This run uses the ASAP7 PDK with modified .lib files. The gates' delay, capacitance and power values were changed, so the results differ from those of the original ASAP7. The other PDK files (.lef, .gds, wire RC) are unchanged.

<file path="config.mk">
export PLATFORM = asap7
export DESIGN_NAME = quiz_responder
export DESIGN_NICKNAME = d
export VERILOG_FILES = /design/src/rtl/quiz_pkg.sv /design/src/rtl/quiz_countdown.sv /design/src/rtl/quiz_responder.sv
export SDC_FILE = /design/constraint.sdc
export NUM_CORES = 1
export LEC_CHECK = 0
export BC_NLDM_LIB_FILES = /design/modified/asap7sc7p5t_AO_RVT_FF_nldm_211120.lib /design/modified/asap7sc7p5t_INVBUF_RVT_FF_nldm_220122.lib /design/modified/asap7sc7p5t_OA_RVT_FF_nldm_211120.lib /design/modified/asap7sc7p5t_SIMPLE_RVT_FF_nldm_211120.lib /design/modified/asap7sc7p5t_SEQ_RVT_FF_nldm_220123.lib
export BUFFER_PORTS_ARGS = -buffer_cell BUFx4_ASAP7_75t_R
export CORE_UTILIZATION = 45
export CORNER = BC
export CTS_CLUSTER_SIZE = 24
export DETAILED_ROUTE_END_ITERATION = 10
export PLACE_DENSITY = 0.72
export SYNTH_ARGS = -nofsm -noshare
export SYNTH_HDL_FRONTEND = slang
export SYNTH_SLANG_ARGS = --single-unit
export TNS_END_PERCENT = 100
</file>
<file path="constraint.sdc">
# times in ps, capacitances in fF
create_clock -name clock -period 515 [get_ports clock]
set_input_delay 154.5 -clock clock [delete_from_list [all_inputs] [get_ports clock]]
set_output_delay 154.5 -clock clock [all_outputs]
set_load 0.5 [all_outputs]
</file>
<file path="src/rtl/quiz_pkg.sv">
// rtl/quiz_pkg.sv - shared state encoding and 7-segment helper for the quiz buzzer
package quiz_pkg;

  typedef enum logic [1:0] {IDLE, ARMED, LOCKED, TIMEOUT} state_t;

  localparam logic [6:0] SEG_BLANK = 7'h7F;

  // Active-low segments, bit order gfedcba; anything outside 0..9 is blank.
  function automatic logic [6:0] seg7(input logic [3:0] d);
    logic [6:0] s;
    case (d)
      4'd0:    s = 7'h40;
      4'd1:    s = 7'h79;
      4'd2:    s = 7'h24;
      4'd3:    s = 7'h30;
      4'd4:    s = 7'h19;
      4'd5:    s = 7'h12;
      4'd6:    s = 7'h02;
      4'd7:    s = 7'h78;
      4'd8:    s = 7'h00;
      4'd9:    s = 7'h10;
      default: s = SEG_BLANK;
    endcase
    return s;
  endfunction

endpackage

</file>
<file path="src/rtl/quiz_countdown.sv">
// rtl/quiz_countdown.sv - 1 s prescaler plus remaining-seconds counter for the quiz round
module quiz_countdown
  import quiz_pkg::*;
#(
  parameter int COUNT_SECS = 30,
  parameter int TICK_DIV   = 50000000
) (
  input  logic       clock,
  input  logic       reset,
  input  logic       load,
  input  logic       enable,
  output logic [6:0] remaining,
  output logic       expire
);

  localparam int             PW       = (TICK_DIV > 1) ? $clog2(TICK_DIV) : 1;
  localparam logic [PW-1:0]  PRE_LAST = PW'(TICK_DIV - 1);
  localparam logic [6:0]     SECS     = 7'(COUNT_SECS);

  logic [PW-1:0] prescaler;
  logic          wrap;

  assign wrap   = enable && (prescaler == PRE_LAST);
  assign expire = wrap && (remaining == 7'd1);

  always_ff @(posedge clock) begin
    if (reset || load) begin
      prescaler <= '0;
      remaining <= SECS;
    end else if (enable) begin
      if (wrap) begin
        prescaler <= '0;
        if (remaining != 7'd0) remaining <= remaining - 7'd1;
      end else begin
        prescaler <= prescaler + PW'(1);
      end
    end
  end

endmodule

</file>
<file path="src/rtl/quiz_responder.sv">
// rtl/quiz_responder.sv - N-player quiz buzzer top; define FALSE_START_EN for false-start disqualification
module quiz_responder
  import quiz_pkg::*;
#(
  parameter int NUM_PLAYERS = 3,
  parameter int COUNT_SECS  = 30,
  parameter int TICK_DIV    = 50000000,
  parameter int BEEP_CYCLES = 25000000
) (
  input  logic                   clock,
  input  logic                   reset,
  input  logic                   start,
  input  logic                   clear,
  input  logic [NUM_PLAYERS-1:0] con,
  output logic [3:0]             winner,
  output logic                   winner_valid,
  output logic                   timeout,
  output logic [6:0]             bs0,
  output logic [6:0]             bs1,
  output logic                   beep
);

  localparam int             BW        = $clog2(BEEP_CYCLES + 1);
  localparam logic [BW-1:0]  BEEP_LOAD = BW'(BEEP_CYCLES);

  if (NUM_PLAYERS < 2 || NUM_PLAYERS > 9) begin : g_bad_players
    $error("quiz_responder: NUM_PLAYERS must be 2..9");
  end
  if (COUNT_SECS < 1 || COUNT_SECS > 99) begin : g_bad_secs
    $error("quiz_responder: COUNT_SECS must be 1..99");
  end
  if (TICK_DIV < 1) begin : g_bad_div
    $error("quiz_responder: TICK_DIV must be at least 1");
  end
  if (BEEP_CYCLES < 1) begin : g_bad_beep
    $error("quiz_responder: BEEP_CYCLES must be at least 1");
  end

  state_t                 state, state_next;
  logic [NUM_PLAYERS-1:0] con_q;
  logic [NUM_PLAYERS-1:0] press;
  logic [NUM_PLAYERS-1:0] live;
  logic [3:0]             pick;
  logic [BW-1:0]          beep_cnt;
  logic [6:0]             remaining;
  logic                   expire;
  logic                   cd_load;
  logic                   round_end;
  logic [3:0]             tens, ones;

  // Edge detect means a key already held when the round arms can never win.
  assign press = con & ~con_q;

`ifdef FALSE_START_EN
  logic [NUM_PLAYERS-1:0] dq;

  always_ff @(posedge clock) begin
    if (reset || clear) dq <= '0;
    else if (state == IDLE) dq <= dq | press;
  end

  assign live = press & ~dq;
`else
  assign live = press;
`endif

  always_comb begin
    pick = 4'd0;
    for (int i = NUM_PLAYERS - 1; i >= 0; i--) begin
      if (live[i]) pick = 4'(i + 1);
    end
  end

  quiz_countdown #(
    .COUNT_SECS(COUNT_SECS),
    .TICK_DIV  (TICK_DIV)
  ) u_countdown (
    .clock    (clock),
    .reset    (reset),
    .load     (cd_load),
    .enable   (state == ARMED),
    .remaining(remaining),
    .expire   (expire)
  );

  always_comb begin
    state_next = state;
    cd_load    = 1'b0;
    if (clear) begin
      if (state != IDLE) begin
        state_next = IDLE;
        cd_load    = 1'b1;
      end
    end else begin
      case (state)
        IDLE: begin
          if (start) begin
            state_next = ARMED;
            cd_load    = 1'b1;
          end
        end
        // A press in the same cycle as the final tick still wins.
        ARMED: begin
          if (|live)       state_next = LOCKED;
          else if (expire) state_next = TIMEOUT;
        end
        default: ;
      endcase
    end
  end

  assign round_end = (state == ARMED) && (state_next != ARMED) && !clear;

  always_ff @(posedge clock) begin
    if (reset) begin
      state    <= IDLE;
      con_q    <= '0;
      winner   <= 4'd0;
      beep_cnt <= '0;
    end else begin
      state <= state_next;
      con_q <= con;
      if (clear) winner <= 4'd0;
      else if (state == ARMED && state_next == LOCKED) winner <= pick;
      if (clear) beep_cnt <= '0;
      else if (round_end) beep_cnt <= BEEP_LOAD;
      else if (beep_cnt != '0) beep_cnt <= beep_cnt - BW'(1);
    end
  end

  assign winner_valid = (state == LOCKED);
  assign timeout      = (state == TIMEOUT);
  assign beep         = (beep_cnt != '0);

  always_comb begin
    tens = 4'(remaining / 7'd10);
    ones = 4'(remaining % 7'd10);
    bs1  = seg7(tens);
    bs0  = seg7(ones);
    case (state)
      LOCKED: begin
        bs1 = SEG_BLANK;
        bs0 = seg7(winner);
      end
      TIMEOUT: begin
        bs1 = seg7(4'd0);
        bs0 = seg7(4'd0);
      end
      default: ;
    endcase
  end

endmodule
</file>
<file path="asap7_excerpts/config.mk">
# From asap7/config.mk (excerpt)
# A value set with ?= is a default, which the design's own settings replace.
export DONT_USE_CELLS          = *x1p*_ASAP7* *xp*_ASAP7*
export DONT_USE_CELLS          += SDF* ICG*
export MIN_ROUTING_LAYER       ?= M2
export MIN_CLK_ROUTING_LAYER   ?= M4
export MAX_ROUTING_LAYER       ?= M7
</file>
<file path="asap7_excerpts/tech.lef">
# From asap7/lef/asap7_tech_1x_201209.lef (excerpt)
LAYER M2
  TYPE ROUTING ;
  DIRECTION HORIZONTAL ;
  WIDTH 0.018 ;
  PITCH 0.045 0.036 ;
END M2
LAYER M3
  TYPE ROUTING ;
  DIRECTION VERTICAL ;
  PITCH 0.036 ;
  WIDTH 0.018 ;
END M3
LAYER M4
  TYPE ROUTING ;
  DIRECTION HORIZONTAL ;
  PITCH 0.048 ;
  WIDTH 0.024 ;
END M4
LAYER M5
  TYPE ROUTING ;
  DIRECTION VERTICAL ;
  PITCH 0.048 ;
  WIDTH 0.024 ;
END M5
LAYER M6
  TYPE ROUTING ;
  DIRECTION HORIZONTAL ;
  PITCH 0.064 ;
  WIDTH 0.032 ;
END M6
LAYER M7
  TYPE ROUTING ;
  DIRECTION VERTICAL ;
  PITCH 0.064 ;
  WIDTH 0.032 ;
  TYPE ROUTING ;
  DIRECTION VERTICAL ;
END M7
# From asap7/lef/asap7sc7p5t_28_R_1x_220121a.lef (excerpt)
SITE asap7sc7p5t
  CLASS CORE ;
  SIZE 0.054 BY 0.270 ;
END asap7sc7p5t
</file>
<file path="asap7_excerpts/setRC.tcl">
# From asap7/setRC.tcl (excerpt)
# kohm/um and fF/um, for estimates until the routed wires are extracted.
set_layer_rc -layer M2 -resistance 4.62311E-02 -capacitance 1.84542E-01
set_layer_rc -layer M3 -resistance 3.63251E-02 -capacitance 1.53955E-01
set_layer_rc -layer M4 -resistance 2.03083E-02 -capacitance 1.89434E-01
set_layer_rc -layer M5 -resistance 1.93005E-02 -capacitance 1.71593E-01
set_layer_rc -layer M6 -resistance 1.18619E-02 -capacitance 1.76146E-01
set_layer_rc -layer M7 -resistance 1.25311E-02 -capacitance 1.47030E-01
set_wire_rc -signal -resistance 3.23151E-02 -capacitance 1.73323E-01
set_wire_rc -clock -resistance 5.13971E-02 -capacitance 1.44549E-01
</file>
<file path="asap7_excerpts/modified/cells.lib">
/* modified .lib (not the original values) */
/* Excerpt of the modified library that the flow read. Cells: for some kinds of gate, the type with
   the most instances after synthesis (run 1). It also covers part of the worst setup path after
   layout (run 1). Some of that path's arcs have their delay table, with only the index points near
   the path's slews and loads. Of an arc's conditions, only those that set its delay on the path are
   kept. Further tables are examples, with their first few index points only. All files have the
   units and conditions of the first. Other cells, attributes and tables are omitted. */
/* /design/modified/asap7sc7p5t_AO_RVT_FF_nldm_211120.lib (modified) */
library (asap7sc7p5t_AO_RVT_FF_nldm_211120) {
  delay_model : table_lookup;
  capacitive_load_unit (1,ff);
  leakage_power_unit : "1pW";
  time_unit : "1ps";
  voltage_unit : "1V";
  input_threshold_pct_fall : 50;
  input_threshold_pct_rise : 50;
  nom_voltage : 0.77;
  output_threshold_pct_fall : 50;
  output_threshold_pct_rise : 50;
  slew_lower_threshold_pct_fall : 10;
  slew_lower_threshold_pct_rise : 10;
  slew_upper_threshold_pct_fall : 90;
  slew_upper_threshold_pct_rise : 90;
  lu_table_template (delay_template_7x7_x1) {
    variable_1 : input_net_transition;
    variable_2 : total_output_net_capacitance;
  }
  cell (AO21x1_ASAP7_75t_R) {
    area : 0.08748;
    leakage_power () {
      value : 87.7562;
    }
    pin (Y) {
      direction : output;
      function : "(A1 * A2) + (B)";
      max_capacitance : 46.08;
    }
    pin (A1) {
      direction : input;
      capacitance : 0.713009;
    }
    pin (A2) {
      direction : input;
      capacitance : 0.729299;
    }
    pin (B) {
      direction : input;
      capacitance : 0.729632;
    }
  }
  cell (AO221x1_ASAP7_75t_R) {
    area : 0.1458;
    pin (Y) {
      direction : output;
      function : "(A1 * A2) + (B1 * B2) + (C)";
      max_capacitance : 46.08;
      timing () {
        related_pin : "C";
        timing_sense : positive_unate;
        timing_type : combinational;
        when : "(A1 * !A2 * B1 * !B2)";
        cell_fall (delay_template_7x7_x1) {
          index_1 ("5, 10, 20");
          index_2 ("1.44, 2.88, 5.76");
          values ( \
            "20.0126, 23.6381, 29.9314", \
            "20.9764, 24.5998, 30.8948", \
            "22.8937, 26.5229, 32.8231" \
          );
        }
      }
    }
    pin (A1) {
      direction : input;
      capacitance : 0.603058;
    }
    pin (A2) {
      direction : input;
      capacitance : 0.563744;
    }
    pin (B1) {
      direction : input;
      capacitance : 0.656;
    }
    pin (B2) {
      direction : input;
      capacitance : 0.618224;
    }
    pin (C) {
      direction : input;
      capacitance : 0.614574;
    }
  }
}
/* /design/modified/asap7sc7p5t_INVBUF_RVT_FF_nldm_220122.lib (modified) */
library (asap7sc7p5t_INVBUF_RVT_FF_nldm_211120) {
  lu_table_template (delay_template_7x7_x1) {
    variable_1 : input_net_transition;
    variable_2 : total_output_net_capacitance;
  }
  cell (BUFx2_ASAP7_75t_R) {
    area : 0.0729;
    leakage_power () {
      value : 86.1088;
    }
    pin (Y) {
      direction : output;
      function : "A";
      max_capacitance : 92.16;
    }
    pin (A) {
      direction : input;
      capacitance : 0.617435;
    }
  }
  cell (BUFx4_ASAP7_75t_R) {
    area : 0.10206;
    pin (Y) {
      direction : output;
      function : "A";
      max_capacitance : 184.32;
      timing () {
        related_pin : "A";
        timing_sense : positive_unate;
        timing_type : combinational;
        cell_fall (delay_template_7x7_x1) {
          index_1 ("5, 10, 20");
          index_2 ("2.88, 5.76");
          values ( \
            "10.421, 11.8318", \
            "11.2491, 12.6858", \
            "13.1569, 14.5852" \
          );
        }
      }
    }
    pin (A) {
      direction : input;
      capacitance : 0.622704;
    }
  }
  cell (INVx1_ASAP7_75t_R) {
    area : 0.04374;
    leakage_power () {
      value : 42.7272;
    }
    pin (Y) {
      direction : output;
      function : "!A";
      max_capacitance : 46.08;
      timing () {
        related_pin : "A";
        timing_sense : negative_unate;
        timing_type : combinational;
        cell_fall (delay_template_7x7_x1) {
          index_1 ("40, 80, 160");
          index_2 ("5.76, 11.52");
          values ( \
            "14.7149, 22.0897", \
            "19.2385, 28.6389", \
            "24.7556, 37.4967" \
          );
        }
      }
    }
    pin (A) {
      direction : input;
      capacitance : 0.752088;
    }
  }
}
/* /design/modified/asap7sc7p5t_OA_RVT_FF_nldm_211120.lib (modified) */
library (asap7sc7p5t_OA_RVT_FF_nldm_211120) {
  lu_table_template (delay_template_7x7_x1) {
    variable_1 : input_net_transition;
    variable_2 : total_output_net_capacitance;
  }
  cell (OA21x2_ASAP7_75t_R) {
    area : 0.10206;
    leakage_power () {
      value : 133.784;
    }
    pin (Y) {
      direction : output;
      function : "(A1 * B) + (A2 * B)";
      max_capacitance : 92.16;
      timing () {
        related_pin : "A1";
        timing_sense : positive_unate;
        timing_type : combinational;
        cell_rise (delay_template_7x7_x1) {
          index_1 ("5, 10");
          index_2 ("1.44, 2.88, 5.76");
          values ( \
            "9.78366, 11.3666, 14.0782", \
            "10.6979, 12.2812, 14.9906" \
          );
        }
      }
    }
    pin (A1) {
      direction : input;
      capacitance : 0.77913;
    }
    pin (A2) {
      direction : input;
      capacitance : 0.817097;
    }
    pin (B) {
      direction : input;
      capacitance : 0.801764;
    }
  }
}
/* /design/modified/asap7sc7p5t_SIMPLE_RVT_FF_nldm_211120.lib (modified) */
library (asap7sc7p5t_SIMPLE_RVT_FF_nldm_250407) {
  lu_table_template (delay_template_7x7) {
    variable_1 : input_net_transition;
    variable_2 : total_output_net_capacitance;
  }
  power_lut_template (power_template_7x7) {
    variable_1 : input_transition_time;
    variable_2 : total_output_net_capacitance;
  }
  cell (AND2x2_ASAP7_75t_R) {
    area : 0.08748;
    cell_leakage_power : 72.1977;
    leakage_power () {
      value : 72.1977;
    }
    pin (Y) {
      direction : output;
      function : "(A * B)";
      max_capacitance : 92.16;
      internal_power () {
        related_pin : "B";
        rise_power (power_template_7x7) {
          index_1 ("5, 10");
          index_2 ("1.44, 2.88, 5.76");
          values ( \
            "1.05678, 1.09207, 1.12603", \
            "1.0408, 1.07164, 1.10905" \
          );
        }
      }
    }
    pin (A) {
      direction : input;
      capacitance : 0.639046;
    }
    pin (B) {
      direction : input;
      capacitance : 0.652022;
    }
  }
  cell (AND5x1_ASAP7_75t_R) {
    area : 0.11664;
    pin (Y) {
      direction : output;
      function : "(A * B * C * D * E)";
      max_capacitance : 368.64;
      timing () {
        related_pin : "E";
        timing_sense : positive_unate;
        timing_type : combinational;
        cell_fall (delay_template_7x7) {
          index_1 ("20, 40");
          index_2 ("5.76, 11.52");
          values ( \
            "31.6939, 44.2338", \
            "37.127, 49.6759" \
          );
        }
      }
    }
    pin (A) {
      direction : input;
      capacitance : 0.639333;
    }
    pin (B) {
      direction : input;
      capacitance : 0.588774;
    }
    pin (C) {
      direction : input;
      capacitance : 0.587177;
    }
    pin (D) {
      direction : input;
      capacitance : 0.586814;
    }
    pin (E) {
      direction : input;
      capacitance : 0.633258;
    }
  }
  cell (MAJx2_ASAP7_75t_R) {
    area : 0.13122;
    cell_leakage_power : 121.792;
    leakage_power () {
      value : 121.792;
    }
    pin (Y) {
      direction : output;
      function : "(A * B) + (A * C) + (B * C)";
      max_capacitance : 92.16;
      timing () {
        related_pin : "A";
        timing_sense : positive_unate;
        timing_type : combinational;
        cell_rise (delay_template_7x7) {
          index_1 ("5, 10");
          index_2 ("1.44, 2.88, 5.76");
          values ( \
            "10.3824, 11.9887, 14.7366", \
            "11.2847, 12.8886, 15.6298" \
          );
        }
      }
    }
    pin (A) {
      direction : input;
      capacitance : 0.732699;
    }
    pin (B) {
      direction : input;
      capacitance : 1.38828;
    }
    pin (C) {
      direction : input;
      capacitance : 1.19554;
    }
  }
  cell (NAND2x1_ASAP7_75t_R) {
    area : 0.08748;
    cell_leakage_power : 63.5298;
    leakage_power () {
      value : 63.5298;
    }
    pin (Y) {
      direction : output;
      function : "(!A) + (!B)";
      max_capacitance : 46.08;
      timing () {
        related_pin : "A";
        timing_sense : negative_unate;
        timing_type : combinational;
        cell_rise (delay_template_7x7) {
          index_1 ("5, 10");
          index_2 ("0.72, 1.44");
          values ( \
            "4.65296, 5.85432", \
            "5.63639, 6.84492" \
          );
        }
      }
    }
    pin (A) {
      direction : input;
      capacitance : 1.03582;
    }
    pin (B) {
      direction : input;
      capacitance : 1.03733;
    }
  }
  cell (NOR2x1_ASAP7_75t_R) {
    area : 0.08748;
    cell_leakage_power : 57.7999;
    leakage_power () {
      value : 57.7999;
    }
    pin (Y) {
      direction : output;
      function : "(!A * !B)";
      max_capacitance : 46.08;
      timing () {
        related_pin : "A";
        timing_sense : negative_unate;
        timing_type : combinational;
        cell_rise (delay_template_7x7) {
          index_1 ("5, 10");
          index_2 ("0.72, 1.44");
          values ( \
            "5.56019, 7.10824", \
            "6.55892, 8.15638" \
          );
        }
      }
    }
    pin (A) {
      direction : input;
      capacitance : 1.3618;
    }
    pin (B) {
      direction : input;
      capacitance : 1.38024;
    }
  }
  cell (OR3x1_ASAP7_75t_R) {
    area : 0.08748;
    cell_leakage_power : 49.5086;
    leakage_power () {
      value : 49.5086;
    }
    pin (Y) {
      direction : output;
      function : "(A) + (B) + (C)";
      max_capacitance : 46.08;
      timing () {
        related_pin : "B";
        timing_sense : positive_unate;
        timing_type : combinational;
        cell_fall (delay_template_7x7) {
          index_1 ("5, 10");
          index_2 ("0.72, 1.44, 2.88");
          values ( \
            "16.3344, 18.5142, 22.1337", \
            "17.2336, 19.4077, 23.0228" \
          );
        }
      }
    }
    pin (A) {
      direction : input;
      capacitance : 0.68638;
    }
    pin (B) {
      direction : input;
      capacitance : 0.643846;
    }
    pin (C) {
      direction : input;
      capacitance : 0.678581;
    }
  }
  cell (TIELOx1_ASAP7_75t_R) {
    area : 0.04374;
    cell_leakage_power : 1.40981;
    leakage_power () {
      value : 1.40981;
    }
    pin (L) {
      direction : output;
      function : "0";
    }
  }
  cell (XNOR2x2_ASAP7_75t_R) {
    area : 0.16038;
    cell_leakage_power : 152.821;
    leakage_power () {
      value : 152.821;
    }
    pin (Y) {
      direction : output;
      function : "(A * B) + (!A * !B)";
      max_capacitance : 92.16;
      timing () {
        related_pin : "A";
        timing_sense : non_unate;
        timing_type : combinational;
        cell_rise (delay_template_7x7) {
          index_1 ("5, 10");
          index_2 ("1.44, 2.88, 5.76");
          values ( \
            "15.7588, 17.4821, 20.5759", \
            "16.6369, 18.3643, 21.455" \
          );
        }
      }
      internal_power () {
        related_pin : "B";
        rise_power (power_template_7x7) {
          index_1 ("5, 10");
          index_2 ("1.44, 2.88");
          values ( \
            "1.75533, 1.78303", \
            "1.73856, 1.7646" \
          );
        }
      }
    }
    pin (A) {
      direction : input;
      capacitance : 1.03895;
    }
    pin (B) {
      direction : input;
      capacitance : 0.973766;
    }
  }
}
/* /design/modified/asap7sc7p5t_SEQ_RVT_FF_nldm_220123.lib (modified) */
library (asap7sc7p5t_SEQ_RVT_FF_nldm_220123) {
  lu_table_template (delay_template_7x7) {
    variable_1 : input_net_transition;
    variable_2 : total_output_net_capacitance;
  }
  power_lut_template (passive_power_template_7x1) {
    variable_1 : input_transition_time;
  }
  cell (DFFHQNx1_ASAP7_75t_R) {
    area : 0.2916;
    leakage_power () {
      value : 97.9537;
    }
    pin (QN) {
      direction : output;
      function : "IQN";
      max_capacitance : 46.08;
      timing () {
        related_pin : "CLK";
        timing_sense : non_unate;
        timing_type : rising_edge;
        cell_rise (delay_template_7x7) {
          index_1 ("10, 20");
          index_2 ("11.52, 23.04");
          values ( \
            "66.4135, 95.5925", \
            "68.876, 98.064" \
          );
        }
      }
    }
    pin (CLK) {
      direction : input;
      capacitance : 0.553331;
      internal_power () {
        when : "(!D * !QN)";
        fall_power (passive_power_template_7x1) {
          index_1 ("5, 10, 20");
          values ( \
            "1.36498, 1.35397, 1.34416" \
          );
        }
      }
    }
    pin (D) {
      direction : input;
      capacitance : 0.658631;
    }
    ff (IQN,IQNN) {
      clocked_on : "CLK";
      next_state : "!D";
    }
  }
}
</file>
(results with the modified .lib)
======== Use of the excerpt's cells after synthesis (run 1) ========
cells by type
  cell type                      number  area of all instances (sq um)
  DFFHQNx1                       70      20.412
  AND2x2                         48      4.199
  NAND2x1                        32      2.799
  INVx1                          32      1.400
  OA21x2                         27      2.756
  XNOR2x2                        26      4.170
  OR3x1                          24      2.100
  BUFx2                          23      1.677
  AO21x1                         18      1.575
  NOR2x1                         10      0.875
  AO221x1                        8       1.166
  AND5x1                         4       0.467
  MAJx2                          3       0.394
  TIELOx1                        1       0.044
  types not in the excerpt (22)  151     17.102
  total                          477     61.134

======== Worst setup path after layout (run 1), arc by arc ========
Extracted parasitics: loads include the wires, and delays are computed at the effective capacitance, not at the whole load.
start of the path
  path kind ............................... register to output
  launch clock arrival .................... 25.7 ps
arcs
  cell type  pins     transitions  wire delay to the input (ps)  input transition (ps)  output load (fF)  arc delay (ps)  arrival at the output (ps)
  DFFHQNx1   CLK->QN  rise->rise   0.0                           11.0                   12.77             69.3            95.0
  INVx1      A->Y     rise->fall   0.8                           81.4                   11.05             27.3            123.2
  AND2x2     B->Y     fall->fall   1.1                           39.6                   3.34              24.5            148.8
  AND3x1     C->Y     fall->fall   0.2                           12.0                   0.72              12.7            161.7
  AO221x1    C->Y     fall->fall   0.1                           6.1                    1.85              21.2            183.0
  AO221x1    B1->Y    fall->fall   0.1                           13.5                   4.20              26.4            209.4
  AND5x1     E->Y     fall->fall   0.3                           22.9                   0.78              21.6            231.4
  OR3x1      B->Y     fall->fall   0.1                           7.7                    0.97              17.5            249.0
  BUFx4      A->Y     fall->fall   0.1                           8.3                    0.75              9.9             259.0
at the end point
  arrival ................................. 259.0 ps
  required time ........................... 360.5 ps
  slack ................................... 101.5 ps

(results with the modified .lib)
==> impl_metrics.env, run 1 <==
export IMPL_run_status="complete, no violations"
export IMPL_cp_num_cells=8
export IMPL_yosysSeqAreaShare_pct=33.4
export IMPL_cp_num_buf_inv=2
export IMPL_worst_r2r_endpoint="u_countdown.prescaler[25]"
export IMPL_reg2regPathDepth=7
export IMPL_crit_chain="INVx1, AND2x2, AND3x1, AO221x1, AO221x1, AND5x1, OR3x1, BUFx4"
export IMPL_cp_top_family="simple AND/OR/NAND/NOR gates"
export IMPL_start_kind="flop"
export IMPL_viasPerCell=7.27
export IMPL_grt_pass1_vias=3895
export IMPL_syn_inst=477
export IMPL_cap_violations=0
export IMPL_drtIter0Drc=99
export IMPL_grt_max_degree=23
export IMPL_path_class="flop to output port"
export IMPL_cts_root_buf="BUFx4"
export IMPL_port_buffer_count=25
export IMPL_finalCriticalPeriod_ps=414
export IMPL_dr_wl_m4_um=73
export IMPL_design_final_nets=501
export IMPL_num_vias=4240
export IMPL_num_rows=42
export IMPL_drive_gt1_share_pct=35.9
export IMPL_slowest_stage="DFFHQNx1"
export IMPL_max_freq_mhz=2420
export IMPL_tritoncts="done"
export IMPL_postCtsHoldBufs=0
export IMPL_required_ps=361
export IMPL_p_comb_share_pct=38.3
export IMPL_dpl_cell_area_um2=64.8
export IMPL_ctsResizeCount=0
export IMPL_drv_slew=0
export IMPL_synth_xor_area_share_pct=9.97
export IMPL_ioPinCount=28
export IMPL_htreeDepth=3
export IMPL_setup_viol=0
export IMPL_die_w_um=13.7
export IMPL_ir_worst_vdd_mv=5.12
export IMPL_worstReg2RegStart="state[1]"
export IMPL_ys_warn_count=1
export IMPL_switchingPower_mw=0.245
export IMPL_gp_congestion=0.547
export IMPL_grt_pass1_wl_mm=1.73
export IMPL_synth_area_um2=61.1
export IMPL_synth_seq_cells=70
export IMPL_tns_ps=0
export IMPL_worstPathArrival_ps=259
export IMPL_cts_buffers=9
export IMPL_synth_cell_types=36
export IMPL_cpMostUsedCell="AO221x1"
export IMPL_synth_compound_area_share_pct=18.9
export IMPL_cts_sinks=70
export IMPL_hold_path_class="flop to flop"
export IMPL_areaGrowthSynthToFinish_pct=9.28
export IMPL_dp_cells=567
export IMPL_dr_pass1_iters=3
export IMPL_fin_util_pct=50.7
export IMPL_postRouteWirelength_mm=1.02
export IMPL_swShare_pct=22.3
export IMPL_wire_per_inst_um=1.75
export IMPL_synth_comb_area_leader="simple AND/OR/NAND/NOR gates"
export IMPL_relSlewSlack_pct=64.8
export IMPL_p_leak_nw=41.0
export IMPL_die_h_um=13.7
export IMPL_filler_cell_count=641
export IMPL_reg2reg_slack_ps=241
export IMPL_synth_adder_area_share_pct=0.644
export IMPL_worstSetupStartpoint="u_countdown.remaining[4]"
export IMPL_worst_slew_pin_slew_ps=113
export IMPL_power_density_nw_per_um2=16400
export IMPL_rsz0062_at_grt="false"
export IMPL_regArea_um2=20.4
export IMPL_synth_area_leaders="DFFHQNx1 33%, AND2x2 6.9%, XNOR2x2 6.8%"
export IMPL_globalRouteTotalUtil_pct=7.02
export IMPL_synthArstFlopShare_pct=0
export IMPL_design_area_um2=66.8
export IMPL_hold_violations=0
export IMPL_multi_input_area_um2=37.4
export IMPL_hold_ws_ps=41.0
export IMPL_cp_end_kind="output port"
export IMPL_yosysMostFrequentCell="DFFHQNx1"
export IMPL_yosys_top_cells_count="70 x DFFHQNx1, 48 x AND2x2, 41 x AND3x1"
export IMPL_overflow=0
export IMPL_m3WireLength_um=501
export IMPL_synth_largest_area_cell="DFFHQNx1"
export IMPL_seqPwrFrac_pct=43.4
export IMPL_die_area_um2=186
export IMPL_fin_cells=583
export IMPL_synthSimpleGateAreaFrac_pct=31.6
export IMPL_post_cts_setup_buffer_count=0
export IMPL_fin_crit_sh_pct=80.3
export IMPL_clk_path_buf_depth=2
export IMPL_synth_top_area_share_pct=33.4
export IMPL_ant_nets=0
export IMPL_clkSlewWorstSetupHoldPaths_ps=12
export IMPL_antenna_cells=0
export IMPL_max_stage_delay_ps=69
export IMPL_drc=0
export IMPL_wl_m2_um=428
export IMPL_endpoint="bs0[3]"
export IMPL_p_clk_share_pct=18.2
export IMPL_avgSynthCellArea_um2=0.128
export IMPL_skew_ps=2.87
export IMPL_initial_utilization_pct=46.4
export IMPL_core_um2=132
export IMPL_worstPathMaxFanout=15
export IMPL_synth_flop_cell="DFFHQNx1"
export IMPL_dp_hpwl_um=742
export IMPL_intPower_mw=0.854
export IMPL_clk_latency_ps=27
flip-flops by register name (all words and copies together), names as in the netlist, named ones only:
name	cells
con_q	3
beep_cnt	25
state	2
u_countdown.remaining	7
winner	2
u_countdown.prescaler	26
layout make-up:
class	instances	share of cell area [%]
Inverter	33	2.18
Multi-Input combinational cell	348	55.9
Clock inverter	6	1.20
Tap cell	84	3.67
Clock buffer	10	1.86
Tie cell	2	0.131
Timing Repair Buffer	30	4.47
Sequential cell	70	30.6
power groups by stage:
stage	logic [mW]	clock network, mW	registers (mW)
2_1_floorplan	0.393	0	0.486
5_1_grt	0.433	0.208	0.479
3_5_place_dp	0.421	0	0.490
6_report	0.421	0.200	0.477
3_3_place_gp	0.417	0	0.489
4_1_cts	0.422	0.202	0.478
how the worst min path moves through the flow:
stage,from,endpoint,slack [ps],cells after the start
floorplan,winner[0],winner[0],39,2
global placement,winner[0],winner[0],40,2
detailed placement,winner[0],winner[0],41,2
CTS,winner[0],winner[0],41,2
global route,winner[0],winner[0],42,2
finish,winner[0],winner[0],41,2
routing by layer:
metal  share of wire, %  track usage (%)
M2                   42             16.3
M3                   49             13.5
M4                  7.1             3.00
M5                  1.9             1.39
M6                    0                0
M7                    0                0
worst reg2reg max path: cells and delay by family, from the launching register on:
family                 cells  stage delay [ps]
AND/OR/NAND/NOR            5              145
flip-flops                 1               82
XOR/XNOR                   1               20
buffers and inverters      1               18
cells by family (layout without fill, tap and decap cells):
family | count (synthesis) | in the layout
AND/OR/NAND/NOR | 206 | 206
XOR/XNOR | 38 | 38
adder cells (fa/ha/maj) | 3 | 3
buffers and inverters | 58 | 79
flip-flops | 70 | 70
other | 1 | 2
AO/OA/AOI/OAI | 101 | 101
cells in the final DEF, fill, tap and decap left out, drive strengths merged, types with 5 or more instances in the layout:
cell type / count
OR4: 12
AO21: 18
AO32: 6
XOR2: 12
NAND2: 32
OR2: 6
AND3: 41
OA211: 5
OA21: 27
NOR2: 10
DFFHQN: 70
AOI21: 15
BUF: 40
AO221: 8
OR5: 7
AND5: 5
AND2: 49
INV: 38
OAI21: 14
XNOR2: 26
AND4: 16
OR3: 24
through the flow:
stage / setup slack, ps / power, mW
after detailed placement: 133 / 0.910
after global routing: 93.6 / 1.12
final: 101 / 1.10
after global placement: 136 / 0.906
after floorplan: 183 / 0.880
after CTS: 103 / 1.10
No activity file was read; power rests on OpenSTA's default activity.
==> run 2: changes to the inputs <==
--- a/config.mk
+++ b/config.mk
@@ -5,6 +5,7 @@
 export SDC_FILE = /design/constraint.sdc
 export NUM_CORES = 1
 export LEC_CHECK = 0
+export ABC_AREA = 1
 export BC_NLDM_LIB_FILES = /design/modified/asap7sc7p5t_AO_RVT_FF_nldm_211120.lib /design/modified/asap7sc7p5t_INVBUF_RVT_FF_nldm_220122.lib /design/modified/asap7sc7p5t_OA_RVT_FF_nldm_211120.lib /design/modified/asap7sc7p5t_SIMPLE_RVT_FF_nldm_211120.lib /design/modified/asap7sc7p5t_SEQ_RVT_FF_nldm_220123.lib
 export BUFFER_PORTS_ARGS = -buffer_cell BUFx4_ASAP7_75t_R
 export CORE_UTILIZATION = 45
==> constraint.sdc (replaced) <==
# times in ps, capacitances in fF
create_clock -name clock -period 410 [get_ports clock]
set_input_delay 123 -clock clock [delete_from_list [all_inputs] [get_ports clock]]
set_output_delay 123 -clock clock [all_outputs]
set_load 0.5 [all_outputs]
(results with the modified .lib)
==> run 2 against run 1 <==
Clock power up 18%. Cell count up 27%. Sequential share of layout area down 3.0 points. Sequential power up 31%. Sequential cell count unchanged. Combinational power up 43%. Largest cell class unchanged.
==> impl_metrics.env, run 2 <==
export IMPL_run_status="complete, no violations"
export IMPL_clk_path_buf_depth=2
export IMPL_filler_cell_count=791
export IMPL_design_area_um2=74.2
export IMPL_post_cts_setup_buffer_count=0
export IMPL_fin_cells=740
export IMPL_synth_area_leaders="DFFHQNx1 30%, NAND2x1 17%, INVx1 10%"
export IMPL_ioPinCount=28
export IMPL_gp_congestion=0.543
export IMPL_regMostFlops="u_countdown.prescaler"
export IMPL_slowest_stage="DFFHQNx1"
export IMPL_required_ps=287
export IMPL_ys_warn_count=1
export IMPL_swShare_pct=32.8
export IMPL_hold_path_class="flop to flop"
export IMPL_worst_slew_pin_slew_ps=94.4
export IMPL_dp_hpwl_um=837
export IMPL_viasPerCell=5.93
export IMPL_intPower_mw=0.983
export IMPL_drv_slew=0
export IMPL_cpMostUsedCell="NAND2x2"
export IMPL_syn_inst=618
export IMPL_postRouteWirelength_mm=1.04
export IMPL_cap_violations=0
export IMPL_port_buffer_count=25
export IMPL_antenna_cells=0
export IMPL_yosys_top_cells_count="160 x INVx1, 133 x NAND2x1, 70 x DFFHQNx1"
export IMPL_dp_cells=724
export IMPL_switchingPower_mw=0.480
export IMPL_hold_violations=0
export IMPL_drc=0
export IMPL_synth_adder_area_share_pct=0
export IMPL_cp_top_family="simple AND/OR/NAND/NOR gates"
export IMPL_drtIter0Drc=50
export IMPL_clk_latency_ps=26
export IMPL_fin_crit_sh_pct=89.0
export IMPL_tritoncts="done"
export IMPL_overflow=0
export IMPL_synth_cell_types=34
export IMPL_worstPathMaxFanout=6
export IMPL_grt_max_degree=20
export IMPL_regArea_um2=20.4
export IMPL_synth_area_um2=68.1
export IMPL_core_um2=149
export IMPL_num_rows=45
export IMPL_largest_reg_flops=26
export IMPL_cp_num_buf_inv=6
export IMPL_synth_largest_area_cell="DFFHQNx1"
export IMPL_avgSynthCellArea_um2=0.110
export IMPL_setup_viol=0
export IMPL_skew_ps=2.87
export IMPL_num_vias=4391
export IMPL_yosysSeqAreaShare_pct=30.0
export IMPL_synth_compound_area_share_pct=17.2
export IMPL_wl_m2_um=412
export IMPL_synth_top_area_share_pct=30.0
export IMPL_cts_buffers=9
export IMPL_cts_sinks=70
export IMPL_seqPwrFrac_pct=42.8
export IMPL_final_common_cell="INVx1"
export IMPL_synthArstFlopShare_pct=0
export IMPL_areaGrowthSynthToFinish_pct=8.81
export IMPL_max_stage_delay_ps=58
export IMPL_dr_wl_m4_um=45
export IMPL_die_h_um=14.3
export IMPL_ir_worst_vdd_mv=6.86
export IMPL_globalRouteTotalUtil_pct=6.56
export IMPL_p_comb_share_pct=41.0
export IMPL_crit_chain="NAND2x1, NAND3x2, NAND2x2, INVx4, NAND2x2, NAND2x2, NAND2x2, NAND2x2, NAND2x2, NAND2x1, AO21x1, INVx1, NOR2x1, NAND2x2, INVx2, NAND2x1, INVx1, NAND2x1, INVx1, BUFx4"
export IMPL_dpl_cell_area_um2=72.5
export IMPL_tns_ps=0
export IMPL_htreeDepth=3
export IMPL_initial_utilization_pct=45.8
export IMPL_cts_root_buf="BUFx4"
export IMPL_top_layer="M5"
export IMPL_path_class="flop to output port"
export IMPL_die_w_um=14.3
export IMPL_max_freq_mhz=2740
export IMPL_grt_pass1_wl_mm=1.83
export IMPL_wire_per_inst_um=1.40
export IMPL_synthSimpleGateAreaFrac_pct=39.2
export IMPL_cp_end_kind="output port"
export IMPL_drive_gt1_share_pct=14.8
export IMPL_dr_pass1_iters=4
export IMPL_final_cell_mix="160 x INVx1, 133 x NAND2x1, 70 x DFFHQNx1"
export IMPL_die_area_um2=205
export IMPL_yosysMostFrequentCell="INVx1"
export IMPL_post_place_ws_ps=74.4
export IMPL_grt_pass1_vias=4482
export IMPL_postCtsHoldBufs=0
export IMPL_power_density_nw_per_um2=19700
export IMPL_p_leak_nw=43.1
export IMPL_top_regs="u_countdown.prescaler (26), beep_cnt (25), u_countdown.remaining (7)"
export IMPL_fin_ws_ps=45.0
export IMPL_relSlewSlack_pct=70.5
export IMPL_design_final_nets=652
export IMPL_synth_flop_cell="DFFHQNx1"
export IMPL_finalCriticalPeriod_ps=365
export IMPL_m3WireLength_um=557
export IMPL_p_clk_share_pct=16.2
export IMPL_clkSlewWorstSetupHoldPaths_ps=11
export IMPL_ctsResizeCount=0
export IMPL_rsz0062_at_grt="false"
export IMPL_worstPathArrival_ps=242
export IMPL_synth_seq_cells=70
export IMPL_multi_input_area_um2=39.0
export IMPL_synth_xor_area_share_pct=0.727
export IMPL_ant_nets=0
export IMPL_start_kind="flop"
export IMPL_synth_comb_area_leader="simple AND/OR/NAND/NOR gates"
[run 2: cell types whose count changed after synthesis, moves of 25 or more]
cell | before | now
OA21x2 | 27 | 2
NAND3x1 | 3 | 36
INVx1 | 32 | 160
AND3x1 | 41 | 7
XNOR2x2 | 26 | 0
NAND2x1 | 32 | 133
AND2x2 | 48 | 4
[run 2: worst paths after layout]
check | start | endpoint | slack, ps | cells after the start
min | beep_cnt[20] | beep_cnt[20] | 36 | 3
min reg2reg | beep_cnt[20] | beep_cnt[20] | 36 | 3
max | u_countdown.remaining[4] | bs0[1] | 45 | 20
max reg2reg | state[1] | beep_cnt[23] | 156 | 17
[run 2: cell type report]
class / instances / share of cell area (%)
tie cells: 2 / 0.118
inverters: 173 / 10.6
clock buffers: 11 / 1.77
flip-flops and latches: 70 / 27.5
well taps: 90 / 3.54
multi-input cells: 364 / 52.6
repair buffers: 25 / 3.44
clock inverters: 5 / 0.492
[run 2: cells by family after synthesis]
| logic type | Yosys count |
|---|---|
| buf+inv | 183 |
| flops | 70 |
| other cells | 1 |
| simple gates | 251 |
| compound gates | 110 |
| xor+xnor | 3 |
[run 2: through the flow]
stage               utilization [%]  power (mW)  hold slack, ps
floorplan                         -        1.21            34.2
global placement               48.7        1.23            35.3
detailed placement             48.7        1.24            35.3
CTS                            49.8        1.47            35.7
global route                   49.8        1.51            37.0
finish                         49.8        1.46            35.5
[run 2: layer usage]
layer / up-vias / GRT usage, %
M1: 1937 / -
M5: 0 / 1.77
M3: 97 / 14.8
M6: 0 / 0
M2: 2327 / 13.1
M4: 30 / 1.87
M7: - / 0
[run 2: power by group through the flow]
| stage | registers [mW] | clock network [mW] | logic, mW |
|---|---|---|---|
| after detailed placement | 0.640 | 0 | 0.600 |
| final | 0.626 | 0.237 | 0.600 |
| after CTS | 0.626 | 0.240 | 0.604 |
| after floorplan | 0.637 | 0 | 0.570 |
| after global placement | 0.640 | 0 | 0.592 |
| after global routing | 0.627 | 0.249 | 0.629 |
[run 2: tightest hold or removal path, delay by kind of cell, from the launching register on]
kind / cells / cell delay [ps]
AOI/OAI and AO/OA: 2 / 8
buffers and inverters: 1 / 5
DFF: 1 / 33
==> run 3: changes to the inputs <==
--- a/config.mk
+++ b/config.mk
@@ -10,6 +10,7 @@
 export BUFFER_PORTS_ARGS = -buffer_cell BUFx4_ASAP7_75t_R
 export CORE_UTILIZATION = 45
 export CORNER = BC
+export CTS_BUF_LIST = BUFx8_ASAP7_75t_R
 export CTS_CLUSTER_SIZE = 24
 export DETAILED_ROUTE_END_ITERATION = 10
 export PLACE_DENSITY = 0.72
(results with the modified .lib)
==> run 3 against run 2 <==
Power increased by 3.2%. Non-clock buffer count unchanged. Fmax grew 1.4%. Sequential cell count stayed put. Combinational power about the same.
==> impl_metrics.env, run 3 (synthesis gave the netlist of run 2 again) <==
export IMPL_port_buffer_count=25
export IMPL_areaGrowthSynthToFinish_pct=9.39
export IMPL_cpMostUsedCell="NAND2x2"
export IMPL_crit_chain="NAND2x1, NAND3x2, NAND2x2, INVx4, NAND2x2, NAND2x2, NAND2x2, NAND2x2, NAND2x2, NAND2x1, AO21x1, INVx1, NOR2x1, NAND2x2, INVx2, NAND2x1, INVx1, NAND2x1, INVx1, BUFx4"
export IMPL_max_stage_delay_ps=57
export IMPL_drc=0
export IMPL_path_class="flop to output port"
export IMPL_largest_reg_flops=26
export IMPL_htreeDepth=3
export IMPL_final_common_cell="INVx1"
export IMPL_tns_ps=0
export IMPL_power_density_nw_per_um2=20200
export IMPL_start_kind="flop"
export IMPL_cts_root_buf="BUFx8"
export IMPL_drive_gt1_share_pct=14.6
export IMPL_dr_wl_m4_um=41
export IMPL_relSlewSlack_pct=70.5
export IMPL_ctsResizeCount=0
export IMPL_antenna_cells=0
export IMPL_final_cell_mix="161 x INVx1, 133 x NAND2x1, 70 x DFFHQNx1"
export IMPL_cp_end_kind="output port"
export IMPL_viasPerCell=5.94
export IMPL_worstPathArrival_ps=237
export IMPL_post_place_ws_ps=74.4
export IMPL_num_vias=4393
export IMPL_run_status="complete, no violations"
export IMPL_post_cts_setup_buffer_count=0
export IMPL_filler_cell_count=788
export IMPL_cap_violations=0
export IMPL_cts_sinks=70
export IMPL_cp_num_buf_inv=6
export IMPL_tritoncts="done"
export IMPL_clk_path_buf_depth=2
export IMPL_postCtsHoldBufs=0
export IMPL_overflow=0
export IMPL_regMostFlops="u_countdown.prescaler"
export IMPL_postRouteWirelength_mm=1.04
export IMPL_ioPinCount=28
export IMPL_gp_congestion=0.543
export IMPL_grt_pass1_wl_mm=1.83
export IMPL_top_regs="u_countdown.prescaler (26), beep_cnt (25), u_countdown.remaining (7)"
export IMPL_regArea_um2=20.4
export IMPL_clkSlewWorstSetupHoldPaths_ps=7
export IMPL_max_freq_mhz=2780
export IMPL_required_ps=287
export IMPL_num_rows=45
export IMPL_die_area_um2=205
export IMPL_dp_hpwl_um=837
export IMPL_drv_slew=0
export IMPL_skew_ps=2.23
export IMPL_dr_pass1_iters=3
export IMPL_wl_m2_um=415
export IMPL_power_total_mw=1.51
export IMPL_fin_crit_sh_pct=87.8
export IMPL_core_um2=149
export IMPL_setup_viol=0
export IMPL_initial_utilization_pct=45.8
export IMPL_globalRouteTotalUtil_pct=6.55
export IMPL_ant_nets=0
export IMPL_m3WireLength_um=562
export IMPL_ir_worst_vdd_mv=6.37
export IMPL_p_leak_nw=43.5
export IMPL_hold_path_class="flop to flop"
export IMPL_cp_top_family="simple AND/OR/NAND/NOR gates"
export IMPL_finalCriticalPeriod_ps=360
export IMPL_slowest_stage="DFFHQNx1"
export IMPL_die_w_um=14.3
export IMPL_multi_input_area_um2=39.0
export IMPL_worstPathMaxFanout=6
export IMPL_clk_latency_ps=23
export IMPL_drtIter0Drc=54
export IMPL_design_area_um2=74.5
export IMPL_wire_per_inst_um=1.41
export IMPL_worst_slew_pin_slew_ps=94.3
export IMPL_cts_buffers=9
export IMPL_grt_max_degree=20
export IMPL_design_final_nets=652
export IMPL_fin_ws_ps=50.0
export IMPL_die_h_um=14.3
export IMPL_rsz0062_at_grt="false"
export IMPL_dpl_cell_area_um2=72.5
export IMPL_hold_violations=0
export IMPL_grt_pass1_vias=4489
-- run 3: cell count changes in the layout (fill, tap and decap cells not counted), sizes merged --
| cell | previous run | this run |
|---|---|---|
| INV | 178 | 180 |
| BUF | 36 | 34 |
-- run 3: path summary, 6_finish.rpt --
| path | startpoint | to | slack, ps | cells past startpoint |
|---|---|---|---|---|
| worst max-delay path | u_countdown.remaining[4] | bs0[1] | 50 | 20 |
| worst min-delay path | beep_cnt[20] | beep_cnt[20] | 35 | 3 |
| worst max register to register | state[1] | beep_cnt[23] | 154 | 17 |
| worst min register to register | beep_cnt[20] | beep_cnt[20] | 35 | 3 |
-- run 3: area by class of cell --
cell class	instances	area share, %
multi-input cells	364	52.3
flip-flops and latches	70	27.4
inverters	173	10.5
well taps	90	3.52
repair buffers	25	3.42
clock buffers	9	2.11
clock inverters	7	0.665
tie cells	2	0.117
-- run 3: worst min-delay path, delay by kind of cell, from the launching register on --
family	cells	cell delay [ps]
buffers and inverters	1	5
flip-flops	1	32
AO/OA/AOI/OAI	2	8
-- run 3: stage by stage --
step	hold WS (ps)	std cells	util (%)
after floorplan	34.2	619	-
after global placement	35.3	724	48.7
after detailed placement	35.3	724	48.7
after CTS	35.6	740	50.1
after global routing	36.9	740	50.1
final	35.5	740	50.1
-- run 3: power by group --
| group | switching [mW] | internal [mW] |
|---|---|---|
| combinational | 0.342 | 0.257 |
| sequential | 0.0336 | 0.596 |
| clock | 0.108 | 0.172 |
| total | 0.484 | 1.03 |
-- run 3: per-layer routing --
metal	share of wire (%)	vias up	GRT usage [%]
M3	54	94	14.8
M1	-	1937	-
M7	0	-	0
M6	0	0	0
M5	2.3	0	1.95
M4	3.9	31	1.59
M2	40	2331	13.2
